<file path="src/rtl/xor_stream_parity_pkg.sv">
// Shared types, default parameters and the parity helper for the streaming
// XOR parity engine.
package xor_pkg;

  typedef enum logic {
    ACCUM = 1'b0,
    HOLD  = 1'b1
  } state_e;

  localparam int DEF_DATA_W    = 8;
  localparam int DEF_ODD       = 0;
  localparam int DEF_MAX_BEATS = 16;

  // Widest word parity_f accepts; callers zero-extend, which leaves the XOR unchanged.
  localparam int PAR_MAX_W = 1024;

  function automatic logic parity_f(input logic [PAR_MAX_W-1:0] word, input logic odd);
    return (^word) ^ odd;
  endfunction

endpackage

</file>
<file path="src/rtl/xor_stream_parity_if.sv">
// Beat-in / result-out bundle for xor_stream_parity. The master side feeds beats
// and accepts results; the slave side is the engine.
interface xor_stream_parity_if
  import xor_pkg::*;
#(
  parameter int DATA_W = DEF_DATA_W,
  parameter int CNT_W  = $clog2(DEF_MAX_BEATS + 1)
) ();

  logic              s_valid;
  logic              s_ready;
  logic [DATA_W-1:0] s_data;
  logic              s_last;

  logic              m_valid;
  logic              m_ready;
  logic [DATA_W-1:0] m_word;
  logic              m_parity;
  logic [CNT_W-1:0]  m_beats;
  logic              m_err;

  modport master (
    output s_valid, s_data, s_last, m_ready,
    input  s_ready, m_valid, m_word, m_parity, m_beats, m_err
  );

  modport slave (
    input  s_valid, s_data, s_last, m_ready,
    output s_ready, m_valid, m_word, m_parity, m_beats, m_err
  );

endinterface

</file>
<file path="src/rtl/xor_stream_parity_fold_acc.sv">
// Running XOR / beat-count / overflow accumulator for one packet. Exposes the
// packet totals as they would stand with the presented beat folded in.
module xor_fold_acc
  import xor_pkg::*;
#(
  parameter int DATA_W    = DEF_DATA_W,
  parameter int MAX_BEATS = DEF_MAX_BEATS,
  parameter int CNT_W     = $clog2(MAX_BEATS + 1)
) (
  input  logic              clk,
  input  logic              rst_n,
  input  logic              clear_i,
  input  logic              step_i,
  input  logic              last_i,
  input  logic [DATA_W-1:0] data_i,
  output logic [DATA_W-1:0] word_o,
  output logic [CNT_W-1:0]  beats_o,
  output logic              err_o
);

  localparam logic [CNT_W-1:0] MAX_CNT = CNT_W'(MAX_BEATS);

  logic [DATA_W-1:0] acc_q, acc_d;
  logic [CNT_W-1:0]  cnt_q, cnt_d;
  logic              err_q, err_d;
  logic              at_max;

  assign at_max  = (cnt_q == MAX_CNT);
  assign word_o  = acc_q ^ data_i;
  assign beats_o = at_max ? cnt_q : cnt_q + CNT_W'(1);
  assign err_o   = err_q | at_max;

  always_ff @(posedge clk or negedge rst_n) begin
    if (!rst_n) begin
      acc_q <= '0;
      cnt_q <= '0;
      err_q <= 1'b0;
    end else begin
      acc_q <= acc_d;
      cnt_q <= cnt_d;
      err_q <= err_d;
    end
  end

  // A final beat hands its totals to the output register and restarts the fold.
  always_comb begin
    acc_d = acc_q;
    cnt_d = cnt_q;
    err_d = err_q;
    if (clear_i || (step_i && last_i)) begin
      acc_d = '0;
      cnt_d = '0;
      err_d = 1'b0;
    end else if (step_i) begin
      acc_d = word_o;
      cnt_d = beats_o;
      err_d = err_o;
    end
  end

endmodule

</file>
<file path="src/rtl/xor_stream_parity.sv">
// Streaming XOR-reduction engine: folds a packet of beats into one word plus
// parity, beat count and overflow flag, held on a registered result port.
module xor_stream_parity
  import xor_pkg::*;
#(
  parameter  int DATA_W    = DEF_DATA_W,
  parameter  int ODD       = DEF_ODD,
  parameter  int MAX_BEATS = DEF_MAX_BEATS,
  localparam int CNT_W     = $clog2(MAX_BEATS + 1)
) (
  input logic                 clk,
  input logic                 rst_n,
  input logic                 clear,
  xor_stream_parity_if.slave  bus
);

  localparam logic ODD_BIT = 1'(ODD);

  state_e state_q, state_d;

  logic              s_xfer;
  logic              m_acc;
  logic              pkt_done;

  logic [DATA_W-1:0]    fold_word;
  logic [CNT_W-1:0]     fold_beats;
  logic                 fold_err;
  logic [PAR_MAX_W-1:0] fold_wide;

  logic [DATA_W-1:0] word_q, word_d;
  logic              parity_q, parity_d;
  logic [CNT_W-1:0]  beats_q, beats_d;
  logic              err_q, err_d;

  assign s_xfer    = bus.s_valid & bus.s_ready;
  assign m_acc     = bus.m_valid & bus.m_ready;
  assign pkt_done  = s_xfer & bus.s_last & ~clear;
  assign fold_wide = PAR_MAX_W'(fold_word);

  xor_fold_acc #(
    .DATA_W    (DATA_W),
    .MAX_BEATS (MAX_BEATS),
    .CNT_W     (CNT_W)
  ) u_fold (
    .clk     (clk),
    .rst_n   (rst_n),
    .clear_i (clear),
    .step_i  (s_xfer),
    .last_i  (bus.s_last),
    .data_i  (bus.s_data),
    .word_o  (fold_word),
    .beats_o (fold_beats),
    .err_o   (fold_err)
  );

  always_ff @(posedge clk or negedge rst_n) begin
    if (!rst_n) begin
      state_q <= ACCUM;
    end else begin
      state_q <= state_d;
    end
  end

  // clear wins over both a completing beat and a result accept.
  always_comb begin
    state_d = state_q;
    unique case (state_q)
      ACCUM:   if (pkt_done) state_d = HOLD;
      HOLD:    if (m_acc)    state_d = ACCUM;
      default:               state_d = ACCUM;
    endcase
    if (clear) state_d = ACCUM;
  end

  always_comb begin
    bus.s_ready = (state_q == ACCUM);
    bus.m_valid = (state_q == HOLD);
  end

  always_ff @(posedge clk or negedge rst_n) begin
    if (!rst_n) begin
      word_q   <= '0;
      parity_q <= ODD_BIT;
      beats_q  <= '0;
      err_q    <= 1'b0;
    end else begin
      word_q   <= word_d;
      parity_q <= parity_d;
      beats_q  <= beats_d;
      err_q    <= err_d;
    end
  end

  // Result fields keep their last value after acceptance or clear.
  always_comb begin
    word_d   = word_q;
    parity_d = parity_q;
    beats_d  = beats_q;
    err_d    = err_q;
    if (pkt_done) begin
      word_d   = fold_word;
      parity_d = parity_f(fold_wide, ODD_BIT);
      beats_d  = fold_beats;
      err_d    = fold_err;
    end
  end

  assign bus.m_word   = word_q;
  assign bus.m_parity = parity_q;
  assign bus.m_beats  = beats_q;
  assign bus.m_err    = err_q;

endmodule

</file>
<file path="src/flat_wrapper.sv">
// flat-port wrapper written by rule: the top's interface ports become plain ports
module xor_stream_parity_flat import xor_pkg::*;
#(
  parameter  int DATA_W    = DEF_DATA_W,
  parameter  int ODD       = DEF_ODD,
  parameter  int MAX_BEATS = DEF_MAX_BEATS,
  localparam int CNT_W     = $clog2(MAX_BEATS + 1)
)
  (clk, rst_n, clear, bus_s_valid, bus_s_data, bus_s_last, bus_m_ready, bus_s_ready, bus_m_valid, bus_m_word, bus_m_parity, bus_m_beats, bus_m_err);
  xor_stream_parity_if #(.DATA_W(DATA_W), .CNT_W((5))) bus_i ();
  input logic clk;
  input logic rst_n;
  input logic clear;
  input wire logic [$bits(bus_i.s_valid)-1:0] bus_s_valid;
  input wire logic [$bits(bus_i.s_data)-1:0] bus_s_data;
  input wire logic [$bits(bus_i.s_last)-1:0] bus_s_last;
  input wire logic [$bits(bus_i.m_ready)-1:0] bus_m_ready;
  output wire logic [$bits(bus_i.s_ready)-1:0] bus_s_ready;
  output wire logic [$bits(bus_i.m_valid)-1:0] bus_m_valid;
  output wire logic [$bits(bus_i.m_word)-1:0] bus_m_word;
  output wire logic [$bits(bus_i.m_parity)-1:0] bus_m_parity;
  output wire logic [$bits(bus_i.m_beats)-1:0] bus_m_beats;
  output wire logic [$bits(bus_i.m_err)-1:0] bus_m_err;
  assign bus_i.s_valid = bus_s_valid;
  assign bus_i.s_data = bus_s_data;
  assign bus_i.s_last = bus_s_last;
  assign bus_i.m_ready = bus_m_ready;
  assign bus_s_ready = bus_i.s_ready;
  assign bus_m_valid = bus_i.m_valid;
  assign bus_m_word = bus_i.m_word;
  assign bus_m_parity = bus_i.m_parity;
  assign bus_m_beats = bus_i.m_beats;
  assign bus_m_err = bus_i.m_err;
  xor_stream_parity #(.DATA_W(DATA_W), .ODD(ODD), .MAX_BEATS(MAX_BEATS)) u_core (.clk(clk), .rst_n(rst_n), .clear(clear), .bus(bus_i));
endmodule
</file>
<file path="config.mk">
export PLATFORM = ihp-sg13g2
export DESIGN_NAME = xor_stream_parity_flat
export DESIGN_NICKNAME = d
export VERILOG_FILES = /design/src/rtl/xor_stream_parity_pkg.sv /design/src/rtl/xor_stream_parity_if.sv /design/src/rtl/xor_stream_parity_fold_acc.sv /design/src/rtl/xor_stream_parity.sv /design/src/flat_wrapper.sv
export SDC_FILE = /design/constraint.sdc
export NUM_CORES = 1
export LEC_CHECK = 0
export CORE_MARGIN = 20
export CORE_UTILIZATION = 40
export DETAILED_ROUTE_END_ITERATION = 10
export DONT_BUFFER_PORTS = 1
export HOLD_SLACK_MARGIN = 0.08
export MAX_ROUTING_LAYER = Metal4
export PLACE_DENSITY = 0.52
export SETUP_SLACK_MARGIN = 0.4
export SLEW_MARGIN = 20
export SYNTH_ARGS = -nofsm -noshare
export SYNTH_HDL_FRONTEND = slang
export SYNTH_HIERARCHICAL = 1
export SYNTH_SLANG_ARGS = --single-unit
export TNS_END_PERCENT = 5
</file>
<file path="constraint.sdc">
create_clock -name clk -period 1 [get_ports clk]
set_input_delay 0.1 -clock clk [delete_from_list [all_inputs] [get_ports clk]]
set_output_delay 0.1 -clock clk [all_outputs]
set_load 0.01 [all_outputs]
</file>
==> impl_metrics.py, run 1 <==
metrics = {
    "status": {
        "outcome": "complete, but fails checks",
        "violations": "negative hold slack",
    },
    "floorplanning": {
        "dieArea_sq_mm": 0.01546,
        "tap_cells": 0,
        "fp.coreArea_sq_mm": 0.006668,
        "rows": 21,
        "die_x_um": 124.3,
        "fp.dieH_um": 124.3,
        "io_pins": 31,
        "start_util": 0.4267,
    },
    "layout": {
        "area_delta_synth_final_pct": 16.58,
        "fin_nets": 203,
        "fin_cells": 194,
        "drive_gt1_frac": 0.1340,
        "diodes": 0,
    },
    "sta": {
        "fin_skew_ps": 5.103,
        "holdWs_ps": -25.64,
        "finalSetupTns_ps": 0,
        "setup_violations": 0,
        "period_needed_ps": 900.9,
        "fmax_mhz": 1110,
        "post-route-period-util": 0.9009,
        "rsz0062_at_grt": "true",
        "drv_fanout": 0,
        "worst_pin_slew_ps": 176.1,
        "drv_slew": 0,
        "fin_ws_ps": 99.06,
        "relSlewSlack": 0.9298,
        "hold_viol_final": 30,
    },
    "placed_design": {
        "place_ws_ps": 53.24,
        "dp_hpwl_mm": 3.336,
        "globalplace.congestion": 0.6257,
        "io_buffers": 0,
        "dp.cells": 145,
    },
    "clock_network": {
        "ctsHoldBuffers": 7,
        "cts_buffer_depth": 2,
        "cts_tree": "done",
        "insertion_delay_ps": 220,
        "cts.sinks": 30,
        "cts-root-buf": "buf_4",
        "cts_buffers": 9,
        "htree_levels": 3,
        "clkTransAtPathRegs_ps": 40,
    },
    "worst_setup_path": {
        "startpoint_type": "flip-flop",
        "worstPathMaxFanout": 7,
        "path_buf_inv": 2,
        "crit_arrival_ps": 1010,
        "rr_startpoint": "u_core/bus.m_valid",
        "reg2reg_slack_ps": 100,
        "path_cells": "nor2b_2, buf_1, inv_1, nor4_1, a21o_1",
        "worstSetupPathType": "flip-flop to flip-flop",
        "worstPathRequired_ps": 1100,
        "cp-end-kind": "flip-flop",
        "cp-startpoint": "u_core/bus.m_valid",
        "cp_top_family": "simple AND/OR/NAND/NOR gates",
        "slowest_delay_ps": 190,
        "cp_slowest_cell": "dfrbpq_1",
    },
    "synth": {
        "synthFlopType": "dfrbpq_1",
        "synth_cell_type_count": 27,
        "yosysTopAreaCell": "dfrbpq_1",
        "synth_top_area_share": 0.5166,
        "ys_top_cells_by_count": "dfrbpq_1 (30), mux2_1 (14), a21oi_1 (10), nand2b_1 (10), xor2_1 (10)",
        "syn_area_per_cell_sq_um": 20.04,
        "ys_top_cells_by_area": "dfrbpq_1 (52%), mux2_1 (8.9%), xor2_1 (5.1%)",
        "ys_ff_latch": 30,
        "syn-cell-area_sq_mm": 0.002845,
        "yosysMostFrequentCell": "dfrbpq_1",
        "yosysWarnings": 5,
        "ys_seq_area_frac": 0.5166,
        "syn_nets": 156,
        "syn_inst": 142,
    },
    "global_routing": {
        "grtUsagemetal3": 0.08385,
        "grt_pass1_wl_mm": 7.977,
        "grt_pass1_vias": 1235,
        "grt_use_total": 0.06625,
        "grt-busiest-layer": "Metal2",
        "antenna_found_initial": 0,
        "grt_util_metal2": 0.1089,
        "grt_max_degree": 31,
        "use_metal4": 0.0003025,
        "gr-total-overflow": 0,
    },
    "worst_hold_path": {
        "min_path_type": "primary input to asynchronous set/reset pin",
    },
    "pwr": {
        "ir_drop_v": 0.006991,
        "powerDensity_mw_per_mm2": 868.3,
        "p_leak_nw": 223.6,
        "total_power_mw": 2.880,
    },
    "route": {
        "first_pass_iters": 4,
        "wl_metal3_mm": 2.462,
        "vias_per_cell": 5.995,
        "metal4_length_um": 69,
        "metal2_length_mm": 2.513,
        "vias": 1163,
        "avgRoutedWirePerCell_um": 26.00,
        "drtIter0Drc": 44,
        "ant_nets": 0,
        "drt-total-wl_mm": 5.044,
        "drcViolationCount": 0,
    },
    "flow_run": {
        "drv_cap": 0,
    },
}
-- cells in the final DEF, fill, tap and decap left out, types with 2 or more instances in the layout --
master and count:
a21o_1 9, a21oi_1 10, buf_1 32, buf_2 6
buf_4 10, dfrbpq_1 23, dfrbpq_2 7, dlygate4sd3_1 7
inv_1 6, mux2_1 14, nand2_1 5, nand2b_1 10
nand3_1 8, nand3b_1 9, nor2_1 2, nor2b_1 2
o21ai_1 5, or4_1 2, xnor2_1 9, xor2_1 10
-- metrics by stage --
step | utilization | cell area [sq um]
finish | 0.4974 | 3317
global route | 0.4974 | 3317
CTS | 0.4952 | 3302
detailed placement | 0.4234 | 2823
global placement | 0.4234 | 2823
floorplan | - | 2856
-- logic make-up (layout without fill, tap and decap cells) --
group	after synthesis	after routing	share of synthesized area
xor+xnor	19	19	0.09694
buf+inv	9	61	0.04209
mux	14	14	0.08929
flops	30	30	0.5166
compound gates	25	25	0.09182
simple gates	45	45	0.1633
-- repair_timing --
action	in CTS	in global routing
setup buffers	25	1
gates resized for setup	2	3
pin swaps	10	2
endpoints found under the hold margin	45	38
endpoints found under the setup margin	32	32
-- registers in the layout, summed over array words and instances (netlist names) --
| name | flops |
|---|---|
| u_core/u_fold/err_q | 1 |
| u_core/bus.m_beats | 5 |
| u_core/u_fold/cnt_q | 5 |
| u_core/u_fold/acc_q | 8 |
| u_core/bus.m_err | 1 |
| u_core/bus.m_word | 8 |
| u_core/bus.m_parity | 1 |
| u_core/bus.m_valid | 1 |
-- layer usage --
layer   vias up  part of all wire
Metal4        0             0.014
Metal3       21              0.49
Metal2      525              0.50
Metal1      617                 -
Metal5        -                 0
-- worst paths after layout --
kind	end	cells after the start
setup / recovery	u_core/u_fold/cnt_q[0]	5
hold / removal	u_core/u_fold/acc_q[2]	0
setup reg to reg	u_core/u_fold/cnt_q[0]	5
hold reg to reg	u_core/u_fold/err_q	2
max in group asynchronous	u_core/bus.m_beats[2]	0
min in group clk	u_core/u_fold/acc_q[2]	3
-- layout make-up --
| class | instances | area [sq um] |
|---|---|---|
| Fill cell | 402 | 3351 |
| Sequential cell | 30 | 1482 |
| Multi-Input combinational cell | 103 | 1256 |
| Timing Repair Buffer | 41 | 379.2 |
| Clock buffer | 14 | 166.9 |
| Inverter | 4 | 21.77 |
| Clock inverter | 2 | 10.89 |
-- report_power, final --
part,switching [mW],internal (mW)
logic,0.114,0.176
registers,0.0884,1.80
clock network,0.312,0.391
total,0.514,2.37
(Power assumes the default switching activity.)
==> run 2, diff against run 1 <==
CORE_UTILIZATION = 61   (was 40)
PLACE_DENSITY = 0.76   (was 0.52)
SLEW_MARGIN = 15   (was 20)
TNS_END_PERCENT = 30   (was 5)
==> run 2 against run 1 <==
Effect of this change: the flow still finishes with violations (negative hold slack); critical path depth grew 3; utilization grew 29 points; global-route usage grew 2.3 points; cell count grew 3.6%; worst hold slack lost 16 ps; sequential cell count is the same; first-iteration DRC count grew 73%; sequential share of layout area shrank 1.0 points; routed wire length grew 11%; combinational power grew 12%; die area shrank 24%; total power shrank 4.7%; largest power group unchanged.
==> impl_metrics.py, run 2 (synthesis gave the netlist of run 1 again) <==
metrics = {
    "global_routing": {
        "antenna_found_initial": 0,
        "grt_pass1_wl_mm": 8.215,
        "grt_max_degree": 31,
        "gr-total-overflow": 0,
        "grt_pass1_vias": 1274,
        "grt_use_total": 0.08927,
    },
    "status": {
        "outcome": "complete, but fails checks",
        "violations": "negative hold slack",
    },
    "pwr": {
        "powerDensity_mw_per_mm2": 800.7,
        "pwr-share-comb": 0.118,
        "sequentialPowerShare": 0.690,
        "ir_drop_v": 0.005098,
        "swShare": 0.1901,
        "p_leak_nw": 84.60,
        "total_power_mw": 2.744,
        "internal_power_mw": 2.223,
        "p_sw_mw": 0.5216,
        "p_clk_frac": 0.192,
    },
    "floorplanning": {
        "start_util": 0.6542,
        "tap_cells": 0,
        "dieArea_sq_mm": 0.01173,
        "io_pins": 31,
        "fp.coreArea_sq_mm": 0.004349,
        "die_x_um": 108.3,
        "rows": 17,
        "fp.dieH_um": 108.3,
    },
    "clock_network": {
        "insertion_delay_ps": 230,
        "cts_buffer_depth": 2,
        "cts_tree": "done",
        "htree_levels": 3,
        "clkTransAtPathRegs_ps": 70,
        "cts_buffers": 9,
        "cts.sinks": 30,
        "cts-root-buf": "buf_2",
    },
    "sta": {
        "period_needed_ps": 975.5,
        "finalSetupTns_ps": 0,
        "drv_slew": 0,
        "fin_ws_ps": 24.45,
        "rsz0062_at_grt": "true",
        "relSlewSlack": 0.9244,
        "setup_violations": 0,
        "fmax_mhz": 1025,
        "drv_fanout": 0,
        "worst_pin_slew_ps": 189.4,
        "fin_skew_ps": 20.90,
        "post-route-period-util": 0.9755,
        "hold_viol_final": 30,
        "holdWs_ps": -41.27,
    },
    "worst_setup_path": {
        "crit_arrival_ps": 1090,
        "slowest_delay_ps": 210,
        "crit_top_cell": "buf_1",
        "worstPathMaxFanout": 2,
        "worstPathRequired_ps": 1120,
        "cp_slowest_cell": "dfrbpq_2",
        "worstSetupPathType": "flip-flop to flip-flop",
        "cp-end-kind": "flip-flop",
        "cp_top_family": "buffers and inverters",
        "path_cells": "xor2_1, buf_1, buf_1, buf_1, buf_1, buf_1, buf_1, mux2_1",
        "startpoint_type": "flip-flop",
        "path_buf_inv": 6,
    },
    "layout": {
        "area_delta_synth_final_pct": 20.47,
        "final_common_cell": "buf_1",
        "diodes": 0,
        "fin_cells": 201,
        "final_area_sq_mm": 0.003427,
        "fin_nets": 211,
        "fillCellCount": 162,
        "layout_common_cells": "buf_1 (31), buf_2 (17), dfrbpq_1 (15), dfrbpq_2 (15), mux2_1 (14)",
        "final_core_util": 0.7881,
        "drive_gt1_frac": 0.2189,
    },
    "route": {
        "metal2_length_mm": 2.951,
        "drtIter0Drc": 76,
        "first_pass_iters": 4,
        "metal4_length_um": 215,
        "routed.top_layer": "Metal4",
        "drt-total-wl_mm": 5.579,
        "vias_per_cell": 6.209,
        "drcViolationCount": 0,
        "avgRoutedWirePerCell_um": 27.76,
        "ant_nets": 0,
        "wl_metal3_mm": 2.412,
        "vias": 1248,
    },
    "placed_design": {
        "dp.cells": 144,
        "io_buffers": 0,
        "globalplace.congestion": 0.6500,
        "place_ws_ps": 33.09,
        "place_area_sq_mm": 0.002811,
        "dp_hpwl_mm": 3.156,
    },
    "worst_hold_path": {
        "min_path_type": "primary input to asynchronous set/reset pin",
    },
    "flow_run": {
        "drv_cap": 0,
    },
}
-- run 2: cell types whose count changed in the layout (fill, tap and decap cells not counted), moves of 2 or more --
cell           delta
buf_2            +11
buf_4             -8
dfrbpq_1          -8
dfrbpq_2          +8
dlygate4sd3_1     +4
inv_1             -2
-- run 2: repair_timing --
item | CTS | global route
pin swaps | 23 | 24
setup endpoints to repair | 31 | 35
hold buffers | 10 | 1
endpoints found under the hold margin | 45 | 34
setup buffers | 24 | 7
resized for setup | 8 | 21
-- run 2: final timing paths --
kind                       cells after the start              startpoint                     end  slack, ps
setup / recovery                               8  u_core/u_fold/acc_q[2]    u_core/bus.m_word[2]         20
setup reg to reg                               8  u_core/u_fold/acc_q[2]    u_core/bus.m_word[2]         20
max in group asynchronous                      0                   rst_n     u_core/bus.m_parity        990
hold reg to reg                                2     u_core/u_fold/err_q     u_core/u_fold/err_q        300
hold / removal                                 0                   rst_n    u_core/bus.m_word[1]        -40
min in group clk                               3           bus_s_data[7]  u_core/u_fold/acc_q[7]         90
-- run 2: metal layers --
metal | up-vias | GRT usage
Metal1 | 631 | -
Metal2 | 584 | 0.1594
Metal3 | 33 | 0.1005
Metal4 | 0 | 0.004045
Metal5 | - | -
-- run 2: cell type report --
cell class | count | area [sq um] | area share
Clock buffer | 13 | 110.7 | 0.03229
Inverter | 4 | 29.03 | 0.008470
Multi-Input combinational cell | 103 | 1279 | 0.3732
Sequential cell | 30 | 1497 | 0.4367
Clock inverter | 2 | 10.89 | 0.003176
Timing Repair Buffer | 49 | 500.8 | 0.1461
-- run 2: worst register-to-register path: cells and delay by family, from the launching register on --
| kind | cells | stage delay [ps] |
|---|---|---|
| DFF | 1 | 210 |
| buffers and inverters | 6 | 430 |
| xor gates and xnor gates | 1 | 140 |
| muxes | 1 | 90 |
-- run 2: power groups by stage --
stage                     clock network [mW]  logic (mW)  registers, mW
after floorplan                            0       0.210           1.88
after CTS                              0.524       0.296           1.89
final                                  0.527       0.325           1.89
after detailed placement                   0       0.226           1.92
after global placement                     0       0.217           1.91
after global routing                   0.581       0.352           1.91
==> run 3, diff against run 2 <==
BUFFER_PORTS_ARGS = -buffer_cell sg13g2_buf_2   (was unset)
CORE_UTILIZATION = 55   (was 61)
DONT_BUFFER_PORTS = unset   (was 1)
==> run 3 against run 2 <==
Effect of this change: the run now ends clean; register-to-register slack improved by 40 ps; largest cell class unchanged; global-route usage fell by 0.095 points; combinational power up 51%; setup slack better by 44 ps; utilization down 1.4 points; via count up 8.7%; cell area is 9.9% higher; highest routed layer unchanged; count of clock-buffer cells in the layout shrank 2; non-clock buffer count grew 35.
==> impl_metrics.py, run 3 (synthesis gave the netlist of run 1 again) <==
metrics = {
    "layout": {
        "area_delta_synth_final_pct": 32.40,
        "layout_common_cells": "buf_1 (42), buf_2 (37), dfrbpq_1 (17), mux2_1 (14), dfrbpq_2 (13)",
        "fillCellCount": 182,
        "final_common_cell": "buf_1",
        "drive_gt1_frac": 0.3120,
        "final_area_sq_mm": 0.003767,
        "fin_nets": 246,
        "diodes": 0,
        "fin_cells": 234,
    },
    "sta": {
        "period_needed_ps": 931.6,
        "worst_pin_slew_ps": 234.6,
        "fin_skew_ps": 5.634,
        "rsz0062_at_grt": "true",
        "finalSetupTns_ps": 0,
        "fmax_mhz": 1073,
        "relSlewSlack": 0.9064,
        "hold_viol_final": 0,
        "holdWs_ps": 115.2,
        "drv_fanout": 0,
        "post-route-period-util": 0.9316,
        "drv_slew": 0,
        "setup_violations": 0,
    },
    "global_routing": {
        "grt_max_degree": 9,
        "grt_pass1_wl_mm": 8.431,
        "antenna_found_initial": 0,
        "gr-total-overflow": 0,
        "grt_pass1_vias": 1353,
        "grt_use_total": 0.08832,
    },
    "pwr": {
        "powerDensity_mw_per_mm2": 797.9,
        "p_leak_nw": 100.6,
        "ir_drop_v": 0.004363,
    },
    "worst_setup_path": {
        "worstPathMaxFanout": 4,
        "path_depth": 5,
        "cp_slowest_cell": "dfrbpq_2",
        "cp-end-kind": "flip-flop",
        "path_buf_inv": 2,
        "worstSetupPathType": "flip-flop to flip-flop",
        "ff2ff_path_depth": 5,
        "cp-startpoint": "u_core/bus.m_valid",
        "slowest_delay_ps": 190,
        "worstPathRequired_ps": 1100,
        "path_cells": "nor2b_2, nand3b_1, buf_2, buf_8, mux2_1",
        "startpoint_type": "flip-flop",
        "rr_startpoint": "u_core/bus.m_valid",
        "cp_top_family": "simple AND/OR/NAND/NOR gates",
        "crit_arrival_ps": 1030,
        "reg2reg_slack_ps": 70,
    },
    "route": {
        "drcViolationCount": 0,
        "ant_nets": 0,
        "avgRoutedWirePerCell_um": 24.30,
        "vias_per_cell": 5.795,
        "vias": 1356,
        "first_pass_iters": 4,
        "drt-total-wl_mm": 5.686,
        "drtIter0Drc": 77,
    },
    "floorplanning": {
        "fp.coreArea_sq_mm": 0.004866,
        "io_pins": 31,
        "start_util": 0.5846,
        "dieArea_sq_mm": 0.01253,
        "fp.dieH_um": 111.9,
        "rows": 18,
        "die_x_um": 111.9,
        "tap_cells": 0,
    },
    "worst_hold_path": {
        "min_path_cells": 3,
        "min_path_type": "primary input to flip-flop",
        "hp-start": "clear",
    },
    "clock_network": {
        "cts_tree": "done",
        "clkTransAtPathRegs_ps": 40,
        "cts.sinks": 30,
        "htree_levels": 3,
        "cts-root-buf": "buf_4",
        "insertion_delay_ps": 220,
        "cts_buffers": 9,
        "cts_buffer_depth": 2,
    },
    "placed_design": {
        "place_area_sq_mm": 0.003135,
        "dp_hpwl_mm": 3.651,
        "dp.cells": 180,
        "io_buffers": 30,
        "globalplace.congestion": 0.6614,
    },
    "status": {
        "outcome": "finished, final reports clean",
    },
    "flow_run": {
        "drv_cap": 0,
    },
}
==> run 3: worst reg2reg max path: stages (launching register included) <==
cell and delay [ps]:
dfrbpq_2 190, nor2b_2 100, nand3b_1 140, buf_2 130, buf_8 90, mux2_1 150
==> run 3: what timing repair did <==
item,4_1_cts,5_1_grt
pin swaps,23,11
gates resized for setup,9,21
hold buffers,1,0
hold endpoints to repair,1,0
setup buffers,31,9
endpoints found under the setup margin,46,47
==> run 3: final cells by class <==
cell class	count	area (sq um)	share of cell area
sequential	30	1493	0.3964
timing repair buffer	84	805.6	0.2139
clock buffer	11	145.2	0.03854
clock inverter	2	10.89	0.002890
inverter	4	34.47	0.009152
multi-input combinational	103	1277	0.3391
==> run 3: routing by layer <==
metal | vias up | wire [um] | GRT usage
Metal5 | - | 0 | -
Metal4 | 0 | 213 | 0
Metal3 | 29 | 2485 | 0.09444
Metal2 | 625 | 2987 | 0.1684
Metal1 | 702 | - | -
==> run 3: through the flow <==
step                power, mW  worst slack [ps]  utilization
global route            3.110             29.96       0.7740
detailed placement      2.264             5.612       0.6443
CTS                     2.967             102.0       0.7345
finish                  3.006             68.45       0.7740
global placement        2.247             49.20       0.6443
floorplan               2.091             176.3            -
==> run 3: final timing paths <==
kind / to
max in group asynchronous: u_core/u_fold/cnt_q[2]
hold reg to reg: u_core/bus.m_parity
hold / removal: u_core/bus.m_valid
setup / recovery: u_core/bus.m_beats[0]
setup reg to reg: u_core/bus.m_beats[0]
min in group asynchronous: u_core/bus.m_word[3]
==> run 3: report_power, final <==
part / internal [mW] / switching, mW / total, mW
clock: 0.357 / 0.308 / 0.665
sequential: 1.80 / 0.0495 / 1.85
combinational: 0.272 / 0.219 / 0.491
